This design was run with a modified .lib file in place of the original IHP SG13G2 PDK's. Gate delays, capacitances and power were changed (see the excerpt below), so these are not the results of the original IHP SG13G2. The PDK's .lef, .gds and wire RC files are unchanged.

**src/rtl/crg_ctrl_pkg.sv**
```systemverilog
// Shared types and constants for the CRG enable sequencer.
// Domain indices fix the power-up order (phy first, clk3 last).
package crg_ctrl_pkg;

    typedef enum logic [2:0] {
        IDLE,
        UP,
        RUN,
        SW_OFF,
        SW_SEL,
        SW_ON,
        DOWN
    } seq_state_e;

    localparam int N_DOM    = 4;
    localparam int DOM_PHY  = 0;
    localparam int DOM_CLK1 = 1;
    localparam int DOM_CLK2 = 2;
    localparam int DOM_CLK3 = 3;

    function automatic int max_int(input int a, input int b);
        return (a > b) ? a : b;
    endfunction

endpackage

```
**src/rtl/crg_delay_cnt.sv**
```systemverilog
// Loadable down-counter that saturates at zero; `zero` reflects the registered count.
// Load takes effect on the next edge; no backpressure.
module crg_delay_cnt #(
    parameter int W = 4
) (
    input  logic         clk,
    input  logic         rst,
    input  logic         load,
    input  logic [W-1:0] value,
    output logic         zero
);

    logic [W-1:0] cnt_q;
    logic [W-1:0] cnt_d;

    always_comb begin
        cnt_d = cnt_q;
        if (load) begin
            cnt_d = value;
        end else if (cnt_q != '0) begin
            cnt_d = cnt_q - 1'b1;
        end
    end

    always_ff @(posedge clk) begin
        if (rst) begin
            cnt_q <= '0;
        end else begin
            cnt_q <= cnt_d;
        end
    end

    assign zero = (cnt_q == '0);

endmodule

```
**src/rtl/crg_seq_ctrl.sv**
```systemverilog
// Clock-enable sequencer for example_crg: ordered power-up/down and glitch-free clk1 source switch.
// Every output is registered (one cycle from the deciding input); requests wait, nothing is dropped.
module crg_seq_ctrl
    import crg_ctrl_pkg::*;
#(
    parameter int   GAP_CYC    = 8,
    parameter int   SETTLE_CYC = 4,
    parameter logic SEL_RST    = 1'b0
) (
    input  logic clk_src,
    input  logic rst_sys,
    input  logic start,
    input  logic stop,
    input  logic sel_req,
    input  logic sel_val,
    output logic sel_ack,
    output logic clk_phy_en,
    output logic clk1_en,
    output logic clk2_en,
    output logic clk3_en,
    output logic clk1_sel,
    output logic seq_busy,
    output logic seq_up
);

    localparam int CNT_W = $clog2(max_int(GAP_CYC, SETTLE_CYC) + 1);
    localparam logic [CNT_W-1:0] GAP_LD = CNT_W'(GAP_CYC - 1);
    localparam logic [CNT_W-1:0] SET_LD = CNT_W'(SETTLE_CYC - 1);

    seq_state_e       state_q, state_d;
    logic [N_DOM-1:0] en_q, en_d;
    logic             sel_q, sel_d;
    logic             ack_q, ack_d;
    logic             busy_q, busy_d;
    logic             up_q, up_d;
    logic             stop_pend_q, stop_pend_d;
    logic             cnt_load;
    logic [CNT_W-1:0] cnt_val;
    logic             cnt_zero;
    logic             req_ok;
    logic             stop_any;

    crg_delay_cnt #(.W(CNT_W)) u_delay_cnt (
        .clk   (clk_src),
        .rst   (rst_sys),
        .load  (cnt_load),
        .value (cnt_val),
        .zero  (cnt_zero)
    );

    // While the ack is on the wire the requester has not yet dropped sel_req.
    assign req_ok   = sel_req && !ack_q;
    assign stop_any = stop || stop_pend_q;

    always_comb begin
        state_d     = state_q;
        en_d        = en_q;
        sel_d       = sel_q;
        ack_d       = 1'b0;
        stop_pend_d = stop_pend_q;
        cnt_load    = 1'b0;
        cnt_val     = '0;
        case (state_q)
            IDLE: begin
                if (start) begin
                    state_d         = UP;
                    en_d[DOM_PHY]   = 1'b1;
                    cnt_load        = 1'b1;
                    cnt_val         = GAP_LD;
                end else if (req_ok) begin
                    sel_d = sel_val;
                    ack_d = 1'b1;
                end
            end
            UP: begin
                stop_pend_d = stop_any;
                if (cnt_zero) begin
                    en_d = {en_q[N_DOM-2:0], 1'b1};
                    if (en_q[DOM_CLK2]) begin
                        if (stop_any) begin
                            // Zero load: the first clear happens right after entering DOWN.
                            state_d     = DOWN;
                            stop_pend_d = 1'b0;
                            cnt_load    = 1'b1;
                        end else begin
                            state_d = RUN;
                        end
                    end else begin
                        cnt_load = 1'b1;
                        cnt_val  = GAP_LD;
                    end
                end
            end
            RUN: begin
                if (stop_any) begin
                    state_d        = DOWN;
                    stop_pend_d    = 1'b0;
                    en_d[DOM_CLK3] = 1'b0;
                    cnt_load       = 1'b1;
                    cnt_val        = GAP_LD;
                end else if (req_ok) begin
                    if (sel_val == sel_q) begin
                        ack_d = 1'b1;
                    end else begin
                        state_d        = SW_OFF;
                        en_d[DOM_CLK1] = 1'b0;
                        cnt_load       = 1'b1;
                        cnt_val        = SET_LD;
                    end
                end
            end
            SW_OFF: begin
                stop_pend_d = stop_any;
                if (cnt_zero) begin
                    state_d  = SW_SEL;
                    sel_d    = sel_val;
                    cnt_load = 1'b1;
                    cnt_val  = SET_LD;
                end
            end
            SW_SEL: begin
                stop_pend_d = stop_any;
                if (cnt_zero) begin
                    state_d        = SW_ON;
                    en_d[DOM_CLK1] = 1'b1;
                    ack_d          = 1'b1;
                end
            end
            SW_ON: begin
                if (stop_any) begin
                    state_d     = DOWN;
                    stop_pend_d = 1'b0;
                    cnt_load    = 1'b1;
                end else begin
                    state_d = RUN;
                end
            end
            DOWN: begin
                stop_pend_d = 1'b0;
                if (en_q == '0) begin
                    state_d = IDLE;
                end else if (cnt_zero) begin
                    en_d     = en_q >> 1;
                    cnt_load = 1'b1;
                    cnt_val  = GAP_LD;
                end
            end
            default: begin
                state_d = IDLE;
            end
        endcase
        busy_d = !(state_d == IDLE || state_d == RUN);
        up_d   = (state_d inside {RUN, SW_OFF, SW_SEL, SW_ON});
    end

    always_ff @(posedge clk_src) begin
        if (rst_sys) begin
            state_q     <= IDLE;
            en_q        <= '0;
            sel_q       <= SEL_RST;
            ack_q       <= 1'b0;
            busy_q      <= 1'b0;
            up_q        <= 1'b0;
            stop_pend_q <= 1'b0;
        end else begin
            state_q     <= state_d;
            en_q        <= en_d;
            sel_q       <= sel_d;
            ack_q       <= ack_d;
            busy_q      <= busy_d;
            up_q        <= up_d;
            stop_pend_q <= stop_pend_d;
        end
    end

    assign clk_phy_en = en_q[DOM_PHY];
    assign clk1_en    = en_q[DOM_CLK1];
    assign clk2_en    = en_q[DOM_CLK2];
    assign clk3_en    = en_q[DOM_CLK3];
    assign clk1_sel   = sel_q;
    assign sel_ack    = ack_q;
    assign seq_busy   = busy_q;
    assign seq_up     = up_q;

endmodule

```
**config.mk**
```make
export PLATFORM = ihp-sg13g2
export DESIGN_NAME = crg_seq_ctrl
export DESIGN_NICKNAME = d
export VERILOG_FILES = /design/src/rtl/crg_ctrl_pkg.sv /design/src/rtl/crg_delay_cnt.sv /design/src/rtl/crg_seq_ctrl.sv
export SDC_FILE = /design/constraint.sdc
export NUM_CORES = 1
export LEC_CHECK = 0
export BUFFER_PORTS_ARGS = -buffer_cell sg13g2_buf_2
export CAP_MARGIN = 20
export CORE_AREA = 18 18 81 84
export CTS_CLUSTER_DIAMETER = 100
export DETAILED_ROUTE_END_ITERATION = 7
export DIE_AREA = 0 0 99 102
export LIB_FILES = /design/modified/sg13g2_stdcell_typ_1p20V_25C.lib
export PLACE_DENSITY_LB_ADDON = 0.08
export SYNTH_ARGS = -nofsm -noshare
export SYNTH_HDL_FRONTEND = slang
export SYNTH_SLANG_ARGS = --single-unit
```
**constraint.sdc**
```tcl
create_clock -name clk_src -period 2 [get_ports clk_src]
set_input_delay 0 -clock clk_src [delete_from_list [all_inputs] [get_ports clk_src]]
set_output_delay 0 -clock clk_src [all_outputs]
set_load 0.03 [all_outputs]
```
**ihp-sg13g2_excerpts/config.mk**
```make
# Excerpt of ihp-sg13g2/config.mk
# A value set with ?= is a default, which the design's own settings replace.
export DONT_USE_CELLS += \
sg13g2_lgcp_1 \
sg13g2_sighold \
sg13g2_slgcp_1 \
sg13g2_dfrbp_2
export IO_PLACER_V ?= Metal2
export IO_PLACER_H ?= Metal3
export CORE_MARGIN ?= 17.5
export PLACE_DENSITY ?= 0.65
export MIN_ROUTING_LAYER    ?= Metal2
export MAX_ROUTING_LAYER    ?= Metal5
```
**ihp-sg13g2_excerpts/tech.lef**
```lef
# Excerpt of ihp-sg13g2/lef/sg13g2_tech.lef
LAYER Metal1
  TYPE ROUTING ;
  DIRECTION HORIZONTAL ;
  PITCH 0.42 ;
  WIDTH 0.16 ;
END Metal1
LAYER Metal2
  TYPE ROUTING ;
  DIRECTION VERTICAL ;
  PITCH 0.48 ;
  WIDTH 0.20 ;
END Metal2
LAYER Metal3
  TYPE ROUTING ;
  DIRECTION HORIZONTAL ;
  PITCH 0.42 ;
  WIDTH 0.20 ;
END Metal3
LAYER Metal4
  TYPE ROUTING ;
  DIRECTION VERTICAL ;
  PITCH 0.48 ;
  WIDTH 0.20 ;
END Metal4
LAYER Metal5
  TYPE ROUTING ;
  DIRECTION HORIZONTAL ;
  PITCH 0.42 ;
  WIDTH 0.20 ;
END Metal5
# Excerpt of ihp-sg13g2/lef/sg13g2_stdcell.lef
SITE CoreSite
  CLASS CORE ;
  SIZE 0.48 BY 3.78 ;
END CoreSite
```
**ihp-sg13g2_excerpts/setRC.tcl**
```tcl
# Excerpt of ihp-sg13g2/setRC.tcl
# kohm/um and pF/um, for estimates until the routed wires are extracted.
set_layer_rc -layer Metal2 -resistance 2.53519E-03 -capacitance 1.69121E-04
set_layer_rc -layer Metal3 -resistance 1.54329E-03 -capacitance 1.82832E-04
set_layer_rc -layer Metal4 -resistance 6.31424E-04 -capacitance 1.66454E-04
set_layer_rc -layer Metal5 -resistance 6.84051E-04 -capacitance 8.57431E-05
set_wire_rc -signal -resistance 2.07259E-03 -capacitance 1.73072E-04
set_wire_rc -clock -resistance 2.48603E-03 -capacitance 1.44812E-04
```
**ihp-sg13g2_excerpts/modified/cells.lib**
```liberty
/* modified .lib: these are not the original PDK's values */
/* An excerpt, not the whole library; the values are the modified ones that the flow read. Cells:
   for some kinds of gate, the type with the most total area after synthesis of the first run. It
   also covers part of the worst setup path after layout of the first run. Some of that path's arcs
   have their delay table, with only the index points near the path's slews and loads. Of an arc's
   conditions, only those that set its delay on the path are kept. The other tables are samples, cut
   to their first index points. Other cells, attributes and tables are omitted. */
/* /design/modified/sg13g2_stdcell_typ_1p20V_25C.lib (modified) */
library (sg13g2_stdcell_typ_1p20V_25C) {
  delay_model : table_lookup;
  capacitive_load_unit (1,pf);
  leakage_power_unit : "1pW";
  time_unit : "1ns";
  voltage_unit : "1V";
  nom_voltage : 1.2;
  power_lut_template (POWER_7x7ds1) {
    variable_1 : input_transition_time;
    variable_2 : total_output_net_capacitance;
  }
  lu_table_template (TIMING_DELAY_7x7ds1) {
    variable_1 : input_net_transition;
    variable_2 : total_output_net_capacitance;
  }
  power_lut_template (passive_POWER_7x1ds1) {
    variable_1 : input_transition_time;
  }
  cell (sg13g2_a21o_1) {
    area : 12.7008;
    pin (X) {
      direction : "output";
      function : "((A1*A2)+B1)";
      timing () {
        related_pin : "A2";
        timing_sense : positive_unate;
        timing_type : combinational;
        when : "!B1";
        cell_fall (TIMING_DELAY_7x7ds1) {
          index_1 ("0.0966, 0.174");
          index_2 ("0.001, 0.0234");
          values ( \
            "0.175299, 0.261933", \
            "0.204225, 0.292689" \
          );
        }
      }
    }
    pin (A1) {
      direction : "input";
      capacitance : 0.00228277;
    }
    pin (A2) {
      direction : "input";
      capacitance : 0.00235817;
    }
    pin (B1) {
      direction : "input";
      capacitance : 0.00221057;
    }
  }
  cell (sg13g2_a21oi_1) {
    area : 9.072;
    cell_leakage_power : 159.123;
    pin (Y) {
      direction : "output";
      function : "!((A1*A2)+B1)";
      internal_power () {
        related_pin : "B1";
        rise_power (POWER_7x7ds1) {
          index_1 ("0.0186, 0.0966, 0.174");
          index_2 ("0.001, 0.0234");
          values ( \
            "0.00143311, 0.00171904", \
            "0.00139512, 0.00156001", \
            "0.00149353, 0.00151109" \
          );
        }
      }
    }
    pin (A1) {
      direction : "input";
      capacitance : 0.00253169;
    }
    pin (A2) {
      direction : "input";
      capacitance : 0.00256157;
    }
    pin (B1) {
      direction : "input";
      capacitance : 0.00241776;
    }
  }
  cell (sg13g2_a221oi_1) {
    area : 14.5152;
    pin (Y) {
      direction : "output";
      function : "!((A1*A2)+(B1*B2)+C1)";
      timing () {
        related_pin : "A2";
        timing_sense : negative_unate;
        timing_type : combinational;
        when : "(A1 * B1 * !B2 * !C1)";
        cell_rise (TIMING_DELAY_7x7ds1) {
          index_1 ("0.0186, 0.0966");
          index_2 ("0.001, 0.0234");
          values ( \
            "0.157766, 0.423311", \
            "0.198021, 0.465238" \
          );
        }
      }
    }
    pin (A1) {
      direction : "input";
      capacitance : 0.0024919;
    }
    pin (A2) {
      direction : "input";
      capacitance : 0.00252207;
    }
    pin (B1) {
      direction : "input";
      capacitance : 0.00245661;
    }
    pin (B2) {
      direction : "input";
      capacitance : 0.0025373;
    }
    pin (C1) {
      direction : "input";
      capacitance : 0.00239896;
    }
  }
  cell (sg13g2_and2_1) {
    area : 9.072;
    cell_leakage_power : 305.494;
    pin (X) {
      direction : "output";
      function : "(A*B)";
      timing () {
        related_pin : "A";
        timing_sense : positive_unate;
        timing_type : combinational;
        cell_rise (TIMING_DELAY_7x7ds1) {
          index_1 ("0.0186, 0.0966");
          index_2 ("0.001, 0.0234, 0.039");
          values ( \
            "0.0603307, 0.122925, 0.162694", \
            "0.0896234, 0.153103, 0.192804" \
          );
        }
      }
    }
    pin (A) {
      direction : "input";
      capacitance : 0.00216118;
    }
    pin (B) {
      direction : "input";
      capacitance : 0.0021557;
    }
  }
  cell (sg13g2_buf_4) {
    area : 14.5152;
    cell_leakage_power : 637.599;
    pin (X) {
      direction : "output";
      function : "A";
      timing () {
        related_pin : "A";
        timing_sense : positive_unate;
        timing_type : combinational;
        cell_rise (TIMING_DELAY_7x7ds1) {
          index_1 ("0.0186, 0.0966, 0.174");
          index_2 ("0.001, 0.0936, 0.156");
          values ( \
            "0.0857439, 0.177231, 0.230498", \
            "0.1362, 0.229118, 0.282108", \
            "0.171903, 0.267814, 0.320599" \
          );
        }
      }
    }
    pin (A) {
      direction : "input";
      capacitance : 0.00348002;
    }
  }
  cell (sg13g2_dfrbpq_1) {
    area : 48.9888;
    cell_leakage_power : 985.296;
    pin (Q) {
      direction : "output";
      function : "IQ";
      timing () {
        related_pin : "CLK";
        timing_sense : non_unate;
        timing_type : rising_edge;
        cell_fall (TIMING_DELAY_7x7ds1) {
          index_1 ("0.0186, 0.0966");
          index_2 ("0.0234, 0.039, 0.0648");
          values ( \
            "0.315768, 0.368034, 0.454297", \
            "0.372748, 0.425221, 0.511439" \
          );
        }
      }
    }
    pin (CLK) {
      direction : "input";
      capacitance : 0.00221574;
      internal_power () {
        rise_power (passive_POWER_7x1ds1) {
          index_1 ("0.0186, 0.0966");
          values ( \
            "0.00972118, 0.00938124" \
          );
        }
      }
    }
    pin (D) {
      direction : "input";
      capacitance : 0.0011357;
    }
    pin (RESET_B) {
      direction : "input";
      capacitance : 0.00406933;
    }
    ff (IQ,IQN) {
      clear : "RESET_B'";
      clocked_on : "CLK";
      next_state : "D";
    }
  }
  cell (sg13g2_inv_1) {
    area : 5.4432;
    cell_leakage_power : 108.366;
    pin (Y) {
      direction : "output";
      function : "!(A)";
      timing () {
        related_pin : "A";
        timing_sense : negative_unate;
        timing_type : combinational;
        cell_rise (TIMING_DELAY_7x7ds1) {
          index_1 ("0.0186, 0.0966");
          index_2 ("0.001, 0.0234");
          values ( \
            "0.0236494, 0.0976314", \
            "0.0458084, 0.146486" \
          );
        }
      }
    }
    pin (A) {
      direction : "input";
      capacitance : 0.00286745;
    }
  }
  cell (sg13g2_mux2_1) {
    area : 18.144;
    cell_leakage_power : 283.29;
    pin (X) {
      direction : "output";
      function : "(!S*A0)+(S*A1)";
      timing () {
        related_pin : "A0";
        timing_sense : positive_unate;
        timing_type : combinational;
        cell_rise (TIMING_DELAY_7x7ds1) {
          index_1 ("0.0186, 0.0966");
          index_2 ("0.001, 0.0234");
          values ( \
            "0.068431, 0.1296", \
            "0.0991918, 0.160649" \
          );
        }
      }
    }
    pin (A0) {
      direction : "input";
      capacitance : 0.00283616;
    }
    pin (A1) {
      direction : "input";
      capacitance : 0.0029423;
    }
    pin (S) {
      direction : "input";
      capacitance : 0.00515132;
    }
  }
  cell (sg13g2_nand3_1) {
    area : 9.072;
    cell_leakage_power : 102.878;
    pin (Y) {
      direction : "output";
      function : "!(A*B*C)";
      timing () {
        related_pin : "A";
        timing_sense : negative_unate;
        timing_type : combinational;
        cell_fall (TIMING_DELAY_7x7ds1) {
          index_1 ("0.0966, 0.174, 0.3294, 0.6408");
          index_2 ("0.001, 0.0234");
          values ( \
            "0.0992715, 0.310426", \
            "0.122455, 0.36083", \
            "0.154649, 0.445026", \
            "0.201413, 0.574415" \
          );
        }
      }
    }
    pin (A) {
      direction : "input";
      capacitance : 0.00221742;
    }
    pin (B) {
      direction : "input";
      capacitance : 0.00231731;
    }
    pin (C) {
      direction : "input";
      capacitance : 0.00229396;
    }
  }
  cell (sg13g2_nor3_1) {
    area : 9.072;
    cell_leakage_power : 166.397;
    pin (Y) {
      direction : "output";
      function : "!(A+B+C)";
      timing () {
        related_pin : "A";
        timing_sense : negative_unate;
        timing_type : combinational;
        cell_rise (TIMING_DELAY_7x7ds1) {
          index_1 ("0.0186, 0.0966, 0.174");
          index_2 ("0.001, 0.0234");
          values ( \
            "0.109776, 0.394111", \
            "0.146346, 0.433267", \
            "0.168556, 0.464297" \
          );
        }
      }
      internal_power () {
        related_pin : "C";
        rise_power (POWER_7x7ds1) {
          index_1 ("0.0186, 0.0966");
          index_2 ("0.001, 0.0234");
          values ( \
            "0.00263731, 0.00292742", \
            "0.00251746, 0.00273695" \
          );
        }
      }
    }
    pin (A) {
      direction : "input";
      capacitance : 0.00289054;
    }
    pin (B) {
      direction : "input";
      capacitance : 0.00290137;
    }
    pin (C) {
      direction : "input";
      capacitance : 0.00278281;
    }
  }
  cell (sg13g2_o21ai_1) {
    area : 9.072;
    cell_leakage_power : 217.821;
    pin (Y) {
      direction : "output";
      function : "!((A1+A2)*B1)";
      timing () {
        related_pin : "A1";
        timing_sense : negative_unate;
        timing_type : combinational;
        cell_rise (TIMING_DELAY_7x7ds1) {
          index_1 ("0.0186, 0.0966, 0.174");
          index_2 ("0.001, 0.0234, 0.039");
          values ( \
            "0.0648363, 0.216918, 0.321054", \
            "0.0924879, 0.248351, 0.352762", \
            "0.110467, 0.275252, 0.380045" \
          );
        }
      }
    }
    pin (A1) {
      direction : "input";
      capacitance : 0.0028321;
    }
    pin (A2) {
      direction : "input";
      capacitance : 0.0028061;
    }
    pin (B1) {
      direction : "input";
      capacitance : 0.00269609;
    }
  }
  cell (sg13g2_or2_1) {
    area : 9.072;
    cell_leakage_power : 147.066;
    pin (X) {
      direction : "output";
      function : "(A+B)";
      timing () {
        related_pin : "A";
        timing_sense : positive_unate;
        timing_type : combinational;
        cell_fall (TIMING_DELAY_7x7ds1) {
          index_1 ("0.0186, 0.0966, 0.174");
          index_2 ("0.001, 0.0234, 0.039");
          values ( \
            "0.128892, 0.218753, 0.268832", \
            "0.169702, 0.260706, 0.310829", \
            "0.198207, 0.29155, 0.342058" \
          );
        }
      }
    }
    pin (A) {
      direction : "input";
      capacitance : 0.00227125;
    }
    pin (B) {
      direction : "input";
      capacitance : 0.00211335;
    }
  }
  cell (sg13g2_or4_1) {
    area : 14.5152;
    pin (X) {
      direction : "output";
      function : "(A+B+C+D)";
      timing () {
        related_pin : "A";
        timing_sense : positive_unate;
        timing_type : combinational;
        cell_fall (TIMING_DELAY_7x7ds1) {
          index_1 ("0.0186, 0.0966, 0.174");
          index_2 ("0.001, 0.0234");
          values ( \
            "0.258992, 0.379876", \
            "0.295389, 0.416244", \
            "0.321645, 0.44337" \
          );
        }
      }
    }
    pin (A) {
      direction : "input";
      capacitance : 0.00238082;
    }
    pin (B) {
      direction : "input";
      capacitance : 0.00229738;
    }
    pin (C) {
      direction : "input";
      capacitance : 0.00226724;
    }
    pin (D) {
      direction : "input";
      capacitance : 0.00219171;
    }
  }
  cell (sg13g2_tiehi) {
    area : 7.2576;
    cell_leakage_power : 74.3246;
    pin (L_HI) {
      direction : "output";
      function : "1";
    }
  }
  cell (sg13g2_xnor2_1) {
    area : 14.5152;
    cell_leakage_power : 319.418;
    pin (Y) {
      direction : "output";
      function : "!(A^B)";
      timing () {
        related_pin : "A";
        timing_sense : non_unate;
        timing_type : combinational;
        cell_rise (TIMING_DELAY_7x7ds1) {
          index_1 ("0.0186, 0.0966, 0.174");
          index_2 ("0.001, 0.0234, 0.039");
          values ( \
            "0.0495005, 0.169638, 0.251476", \
            "0.0745634, 0.198911, 0.28108", \
            "0.090133, 0.224194, 0.307073" \
          );
        }
      }
    }
    pin (A) {
      direction : "input";
      capacitance : 0.00601532;
    }
    pin (B) {
      direction : "input";
      capacitance : 0.00544449;
    }
  }
}
```
Results with the modified .lib:
==> Use of the excerpt's cells after synthesis of the first run <==
{ "synth_cell_usage": {"columns": ["lib_cell", "n", "area_um2"], "rows": [
  ["dfrbpq_1", 16, 783.8],
  ["a21oi_1", 19, 172.4],
  ["nor3_1", 14, 127.0],
  ["o21ai_1", 7, 63.5],
  ["buf_4", 4, 58.1],
  ["mux2_1", 3, 54.4],
  ["nand3_1", 6, 54.4],
  ["or2_1", 4, 36.3],
  ["a221oi_1", 2, 29.0],
  ["or4_1", 2, 29.0],
  ["xnor2_1", 2, 29.0],
  ["and2_1", 3, 27.2],
  ["inv_1", 3, 16.3],
  ["a21o_1", 1, 12.7],
  ["tiehi", 1, 7.3],
  ["other types (16)", 48, 504.4],
  ["all cells", 135, 2004.9]
]} }

==> Worst setup path after layout of the first run, arc by arc <==
Loads are pin plus wire capacitance. Wire resistance can move a delay away from a plain table lookup.
{ "layout_launch": {"kind": "register to register", "launch_clk_at_ns": 0.2272} }
{ "layout_path_arcs": {"columns": ["lib_cell", "pins", "edge_in_out", "wire_delay_in_ns", "input_transition_ns", "load_pF", "cell_delay_ns"], "rows": [
  ["dfrbpq_1", "CLK -> Q", "rise -> fall", 0.0000, 0.0532, 0.0258, 0.3490],
  ["or4_1", "A -> X", "fall -> fall", 0.0003, 0.1284, 0.0069, 0.3382],
  ["or2_1", "A -> X", "fall -> fall", 0.0001, 0.0740, 0.0035, 0.1679],
  ["a221oi_1", "A2 -> Y", "fall -> rise", 0.0000, 0.0408, 0.0142, 0.3264],
  ["nand3_1", "A -> Y", "rise -> fall", 0.0001, 0.3152, 0.0065, 0.2216],
  ["a21o_1", "A2 -> X", "fall -> fall", 0.0001, 0.1718, 0.0031, 0.2117]
]} }
{ "layout_path_end": {"t_arrival_ns": 1.8426, "t_required_ns": 2.0531, "path_slack_ns": 0.2105} }

Results with the modified .lib:
==> qor.yml, run 1 <==
hold_depth: 3
outcome: "finished, final reports clean"
fillerInstances: 241
p_leak_uw: 0.1593
rr_worst_depth: 5
hp-class: "input pin to flop"
via_per_inst: 6.064
clkTransAtPathRegs_ps: 50
syn_area_per_cell_um2: 14.85
min_to: "clk1_sel$_SDFFE_PP0P_"
synth_cells: 135
gp_congestion: 0.4811
skew_ps: 8.972
p_per_area_nw_per_um2: 298.5
final_antenna_net_count: 0
grt_max_degree: 9
final_area_um2: 2253
wl_metal4_um: 150
p_total_uw: 672.7
ctsHtreeMaxLevel: 2
firstDrtPassIters: 4
floorplan.initialDensity_pct: 50.00
antenna_found_initial: 0
fin_nets: 180
fin_tns_setup_ps: 0
floorplan.die_area_um2: 10100
wl_metal2_um: 2085
dpl_cell_area_um2: 2192
crit_path_max_fanout: 6
timing.rr.start: "u_delay_cnt.cnt_q[0]$_SDFFE_PP0P_"
port_buffers: 13
cts_tree: "done"
die_h_um: 102
fmax_mhz: 558.8
required_ps: 2050
r2r_slack_ps: 210
cts_root_buf: "buf_2"
yosys.area.top_type_share_pct: 39.10
clk_latency_ps: 230
n_tap_cell: 0
routed-via-count: 1043
drc: 0
report.final.slew_viol_count: 0
numCtsBuffers: 5
track_usage_pct: 5.684
wl_metal3_um: 1466
fin_ws_ps: 210.5
crit_arrival_ps: 1840
cts_repair_resize_count: 0
io-pin-count: 14
synth_area_leader_cell: "dfrbpq_1"
area_growth_pct: 12.40
syn-cell-area_um2: 2005
worst-slew-pin-transition_ps: 369.6
drive_gt1_share_pct: 15.12
ys_ff_latch: 16
drv_cap: 0
cts_sinks: 16
drv_fanout: 0
clk_path_buf_depth: 2
grt_pass1_vias: 1036
hold_violations: 0
path_class: "flop to flop"
fp-row-count: 17
grt_overflow: 0
synthTopCellsByArea: "dfrbpq_1 (39%), a21oi_1 (8.6%), nor3_1 (6.3%), nor2_1 (4.3%), nor4_2 (3.3%)"
peakVddDrop_mv: 2.341
drt_wl_total_um: 3702
drtIter0Drc: 95
start_kind: "flop"
slew_headroom_pct: 85.26
rsz0062_at_grt: "no"
grt_pass1_wl_um: 6242
timing.rr.end: "seq_up$_SDFF_PP0_"
dp_slack_ps: 203.2
synthDistinctLibCells: 31
crit_path_end_kind: "flop"
antenna_cells: 0
hp-start: "sel_val"
synth_warnings: 1
core_area_um2: 4010
ys_seq_area_share_pct: 39.10
finalSetupViolCount: 0
wl_per_cell_um: 21.52
die_width_um: 99
dp_hpwl_um: 2912
utilization_pct: 56.20
period_needed_ps: 1790
finalCritPeriodShare_pct: 89.48
[kinds of logic after synthesis]
group / synth area share [%]
simple gates: 35.38
flops: 39.10
other cells: 0.3620
xor+xnor: 1.448
compound gates: 13.85
buf+inv: 7.149
mux: 2.715
[sequential cells by signal, indices dropped and copies added (netlist names)]
register,flops
en_q,4
clk1_sel,1
seq_up,1
stop_pend_q,1
seq_busy,1
u_delay_cnt.cnt_q,4
state_q,3
sel_ack,1
[worst max-delay path by stage]
stage	startpoint	slack [ps]	cells past startpoint	end
after global placement	u_delay_cnt.cnt_q[0]$_SDFFE_PP0P_	210	5	seq_up$_SDFF_PP0_
after CTS	u_delay_cnt.cnt_q[0]$_SDFFE_PP0P_	170	5	seq_up$_SDFF_PP0_
after detailed placement	u_delay_cnt.cnt_q[0]$_SDFFE_PP0P_	200	5	seq_up$_SDFF_PP0_
after global routing	u_delay_cnt.cnt_q[0]$_SDFFE_PP0P_	60	5	seq_up$_SDFF_PP0_
final	u_delay_cnt.cnt_q[0]$_SDFFE_PP0P_	210	5	seq_up$_SDFF_PP0_
after floorplan	u_delay_cnt.cnt_q[0]$_SDFFE_PP0P_	390	6	seq_up$_SDFF_PP0_
[where the power goes]
group	internal [uW]	switching, uW
clock	28.9	61.7
sequential	413	20.7
combinational	51.5	96.5
total	494	179
[layer usage]
layer / vias up / share of wire [%] / global-route usage, %
Metal5: - / 0 / 0
Metal4: 0 / 4.1 / 0.5642
Metal3: 24 / 40 / 7.581
Metal2: 469 / 56 / 15.47
Metal1: 550 / - / -
[cells in the mapped netlist (all sizes together)]
master	count
and2	3
nand3b	1
nor4	6
nand2	7
or2	5
or4	2
mux2	3
or3	2
xnor2	2
a221oi	2
nand4	1
a21oi	19
nor2	12
nor3	16
dfrbpq	16
tiehi	1
inv	4
o21ai	7
a21o	1
buf	8
and4	1
nand2b	5
nor2b	5
nand3	6
[stage by stage]
step / hold slack (ps) / cells
after floorplan: 219.6 / 150
after global placement: 215.3 / 166
after detailed placement: 230.5 / 166
after CTS: 80.21 / 172
after global routing: 65.83 / 172
final: 81.00 / 172
[what timing repair did]
action,in CTS,in global routing
setup buffers,0,0
hold endpoints to repair,1,0
hold buffers,1,0
[cell usage in the layout (no fill, tap or decap), types with 3 or more instances in the layout]
master / count
nand2_1: 7
or2_1: 4
dfrbpq_1: 16
tiehi: 16
nor4_2: 3
buf_1: 11
nor2b_1: 5
and2_1: 3
nor4_1: 3
a21oi_1: 19
nor3_1: 14
mux2_1: 3
inv_1: 3
o21ai_1: 7
nor2_1: 12
buf_2: 18
nand3_1: 6
nand2b_1: 5
[critical path, cell delays in order, from the launching register on]
cell and delay, ps:
dfrbpq_1 350, or4_1 340, or2_1 170, a221oi_1 330, nand3_1 220, a21o_1 210
[layout make-up]
cell class                      instances  area [um^2]  area share [%]
Inverter                                4        23.59           1.047
Clock buffer                            5        45.36           2.013
Timing Repair Buffer                   25        214.1           9.501
Multi-Input combinational cell        106         1070           47.50
Sequential cell                        16        783.8           34.78
Tie cell                               16        116.1           5.153
Power figures use the tool's default switching activity.
==> run 2, diff against run 1 <==
Settings changed: TNS_END_PERCENT from default to 5.
Clock period 2 ns to 2.3 ns, I/O delays scaled along.
Results with the modified .lib:
==> run 2 against run 1 <==
Design area is 0.56% lower; global-route usage decreased by 0.24 points; via count decreased by 2.6%; power down 13%; die area stayed put; flip-flop and latch count stayed put; highest routed layer unchanged.
==> qor.yml, run 2 (synthesis gave the netlist of run 1 again) <==
multi_input_area_um2: 1070
timing.rr.start: "u_delay_cnt.cnt_q[0]$_SDFFE_PP0P_"
rsz0062_at_grt: "no"
drv_cap: 0
fillerInstances: 242
grt_pass1_wl_um: 6040
fin_tns_setup_ps: 0
cp_slowest_cell: "or4_1"
max_stage_delay_ps: 470
hp-class: "input pin to flop"
io-pin-count: 14
grt_overflow: 0
wl_per_cell_um: 21.16
port_buffers: 13
die_h_um: 102
p_total_uw: 584.8
peakVddDrop_mv: 0.8028
reg.largest.list: "en_q: 4 flops, u_delay_cnt.cnt_q: 4 flops, state_q: 3 flops"
floorplan.initialDensity_pct: 50.00
hold_buffers: 1
outcome: "finished, final reports clean"
min_to: "clk1_sel$_SDFFE_PP0P_"
crit_buf_inv: 0
cts_sinks: 16
drc: 0
gp_congestion: 0.4529
hold_depth: 3
hold_violations: 0
floorplan.die_area_um2: 10100
slew_headroom_pct: 83.04
path_class: "flop to flop"
startpoint: "u_delay_cnt.cnt_q[0]$_SDFFE_PP0P_"
layout_common_cells: "a21oi_1 (19), buf_2 (19), dfrbpq_1 (16), tiehi (16), nor3_1 (14)"
antenna_cells: 0
timing.rr.end: "seq_up$_SDFF_PP0_"
path_cells: "or4_1 -> or2_1 -> a221oi_1 -> nand3_1 -> a21o_1"
cts_repair_resize_count: 0
r2r_slack_ps: 390
numCtsBuffers: 5
drive_gt1_share_pct: 15.88
start_kind: "flop"
critPathTopFamily: "simple AND/OR/NAND/NOR gates"
finalCritPeriodShare_pct: 83.10
crit_path_max_fanout: 7
required_ps: 2360
track_usage_pct: 5.444
clk_latency_ps: 230
ctsHtreeMaxLevel: 2
cts_root_buf: "buf_2"
fmax_mhz: 523.2
ff_latch_area_um2: 783.8
cts_tree: "done"
worst-slew-pin-transition_ps: 425.1
area_growth_pct: 11.76
grt_pass1_vias: 996
p_leak_uw: 0.1590
clkTransAtPathRegs_ps: 60
report.final.slew_viol_count: 0
skew_ps: 14.22
fin_nets: 178
cts_setup_buffers: 0
n_tap_cell: 0
dp_hpwl_um: 2858
drv_fanout: 0
final_antenna_net_count: 0
routed-via-count: 1016
fp-row-count: 17
firstDrtPassIters: 4
clk_path_buf_depth: 2
die_width_um: 99
hp-start: "sel_val"
grt_max_degree: 9
rr_worst_depth: 5
drtIter0Drc: 129
p_per_area_nw_per_um2: 261.0
crit_arrival_ps: 1970
core_area_um2: 4010
drt_wl_total_um: 3597
antenna_found_initial: 0
finalSetupViolCount: 0
period_needed_ps: 1911
via_per_inst: 5.976
crit_path_end_kind: "flop"
## run 2: cell count changes in the layout (fill, tap and decap cells not counted)
cell and delta:
buf_2 +1, buf_1 -3
## run 2: metrics by stage
stage	util, %	instance area, um^2	setup slack [ps]	hold WS (ps)	std cells
detailed placement	54.34	2179	434.1	219.0	164
global placement	54.34	2179	503.6	221.2	164
floorplan	-	2114	687.6	219.6	150
global route	55.88	2241	246.8	77.38	170
finish	55.88	2241	388.8	88.89	170
CTS	55.88	2241	414.7	85.72	170
## run 2: power breakdown
part           internal (uW)  switching [uW]
Sequential               359            16.8
Combinational           43.4            83.9
Clock                   25.2            56.3
## run 2: how the worst max path moves through the flow
stage | end | slack, ps | cells after the start
after global placement | u_delay_cnt.cnt_q[2]$_SDFFE_PP0P_ | 500 | 6
final | seq_up$_SDFF_PP0_ | 390 | 5
after CTS | seq_up$_SDFF_PP0_ | 410 | 5
after detailed placement | seq_up$_SDFF_PP0_ | 430 | 5
after global routing | u_delay_cnt.cnt_q[2]$_SDFFE_PP0P_ | 250 | 6
after floorplan | seq_up$_SDFF_PP0_ | 690 | 6
## run 2: layout make-up
type | count | share of cell area [%]
Multi-Input combinational cell | 106 | 47.77
Sequential cell | 16 | 34.98
Timing Repair Buffer | 23 | 8.988
Tie cell | 16 | 5.182
Clock buffer | 5 | 2.024
Inverter | 4 | 1.053
## run 2: metal layers
layer   wire (um)  vias up  track usage [%]
Metal5          0        -                0
Metal4        113        0                0
Metal3       1492       26            8.250
Metal2       1991      442            14.10
Metal1          -      548                -
## run 2: tightest hold or removal path, stage by stage
cell     delay [ps]
buf_2            80
mux2_1          100
nor2b_1          90
==> run 3, diff against run 2 <==
Settings changed: CORE_AREA 18 18 81 84 to 18 18 82 85, DIE_AREA 0 0 99 102 to 0 0 100 103.
Clock period 2.3 ns to 1.7 ns, I/O delays scaled along.
Results with the modified .lib:
==> run 3 against run 2 <==
Power is 41% higher; worst setup slack got worse by 320 ps; sequential share of layout area decreased by 2.2 points; non-clock buffer count increased by 17; clock skew shrank 4.0 ps; clock power is 36% higher.
==> qor.yml, run 3 (synthesis gave the netlist of run 1 again) <==
p_per_area_nw_per_um2: 341.9
antenna_found_initial: 0
dp_hpwl_um: 2909
hold_violations: 0
required_ps: 1730
clkTransAtPathRegs_ps: 60
fp-row-count: 17
max_stage_delay_ps: 360
drc: 0
drv_cap: 0
cts_root_buf: "buf_2"
peakVddDrop_mv: 1.685
via_per_inst: 5.818
start_kind: "flop"
clk_latency_ps: 230
wl_metal3_um: 1562
firstDrtPassIters: 4
path_common_cell: "nor3_1"
finalCritPeriodShare_pct: 95.93
reg.largest.list: "en_q: 4 flops, u_delay_cnt.cnt_q: 4 flops, state_q: 3 flops"
hp-class: "input pin to flop"
path_cells: "or4_1 -> buf_8 -> nor3_2 -> nor3_1 -> nor2b_1 -> nor3_1"
crit_path_end_kind: "flop"
floorplan.initialDensity_pct: 49.24
clk_path_buf_depth: 2
crit_path_max_fanout: 5
crit_buf_inv: 1
grt_pass1_wl_um: 6213
skew_ps: 10.21
finalSetupViolCount: 0
port_buffers: 13
antenna_cells: 0
critPathTopFamily: "simple AND/OR/NAND/NOR gates"
n_tap_cell: 0
report.final.slew_viol_count: 0
grt_pass1_vias: 1064
layout_commonest_cell: "buf_1"
startpoint: "u_delay_cnt.cnt_q[1]$_SDFFE_PP0P_"
drive_gt1_share_pct: 17.65
multi_input_area_um2: 1090
cts_sinks: 16
die_width_um: 100
routed-via-count: 1088
grt_overflow: 0
final_antenna_net_count: 0
track_usage_pct: 5.502
fmax_mhz: 613.2
core_area_um2: 4072
cts_tree: "done"
period_needed_ps: 1631
gp_congestion: 0.4566
floorplan.die_area_um2: 10300
numCtsBuffers: 5
wl_per_cell_um: 20.12
wl_metal2_um: 2045
utilization_pct: 59.05
outcome: "finished, final reports clean"
fin_nets: 195
hp-start: "sel_val"
ff_latch_area_um2: 787.5
p_leak_uw: 0.1583
fillerInstances: 232
worst-slew-pin-transition_ps: 329.6
cp_slowest_cell: "or4_1"
rsz0062_at_grt: "yes"
slew_headroom_pct: 86.85
layout_common_cells: "buf_1 (24), a21oi_1 (19), buf_2 (19)"
io-pin-count: 14
drv_fanout: 0
crit_arrival_ps: 1660
grt_max_degree: 9
drtIter0Drc: 87
timing.rr.start: "u_delay_cnt.cnt_q[1]$_SDFFE_PP0P_"
fin_tns_setup_ps: 0
path_class: "flop to flop"
ctsHtreeMaxLevel: 2
die_h_um: 103
area_growth_pct: 19.91
wl_metal4_um: 155
drt_wl_total_um: 3763
run 3: changes by cell type in the layout (fill, tap and decap cells not counted):
cell | previous run | this run
nand2b_1 | 5 | 4
nand2b_2 | 0 | 1
buf_8 | 0 | 1
nor3_1 | 14 | 12
buf_1 | 8 | 24
dfrbpq_2 | 0 | 2
nor3_2 | 2 | 4
dfrbpq_1 | 16 | 14
run 3: worst register-to-register path, stage delays in order (launching register included):
cell and delay, ps:
dfrbpq_2 310, or4_1 360, buf_8 140, nor3_2 190
nor3_1 160, nor2b_1 140, nor3_1 130
run 3: area by class of cell:
type                            count  share of cell area (%)
Timing Repair Buffer               40                   14.19
Clock buffer                        5                   1.887
Tie cell                           16                   4.830
Inverter                            4                  0.9811
Sequential cell                    16                   32.75
Multi-Input combinational cell    106                   45.36
run 3: path summary, 6_finish.rpt:
path,end,slack [ps],cells after the start
worst max register to register,en_q[0]$_SDFFE_PP0P_,70,6
worst max-delay path,en_q[0]$_SDFFE_PP0P_,70,6
worst min-delay path,clk1_sel$_SDFFE_PP0P_,80,3
worst min register to register,stop_pend_q$_SDFFE_PP0P_,540,3
run 3: stage by stage:
stage / cell area [um^2] / hold slack [ps] / power, uW / std cells / setup slack (ps)
6_report: 2404 / 81.44 / 822.0 / 187 / 69.20
4_1_cts: 2313 / 69.11 / 808.2 / 180 / 17.45
2_1_floorplan: 2114 / 219.6 / 645.0 / 150 / 87.59
5_1_grt: 2404 / 51.39 / 870.5 / 187 / -28.94
3_3_place_gp: 2252 / 236.8 / 691.0 / 174 / 55.79
3_5_place_dp: 2252 / 232.8 / 696.4 / 174 / 8.456
run 3: layer usage:
metal	vias to the layer above	global-route usage (%)	share of wire, %
Metal3	29	8.324	42
Metal1	579	-	-
Metal2	480	14.23	54
Metal5	-	0	0
Metal4	0	0	4.1
run 3: timing repair:
| item | in CTS | in global routing |
|---|---|---|
| gates resized for setup | 0 | 7 |
| endpoints found under the setup margin | 3 | 9 |
| hold buffers | 1 | 0 |
| setup buffers | 0 | 7 |
| cloned | 0 | 0 |
| hold endpoints to repair | 1 | 0 |
| pin swaps | 2 | 8 |
run 3: power by group:
part,internal [uW],switching [uW]
combinational,76.9,127
clock,34.1,76.8
sequential,488,19.6
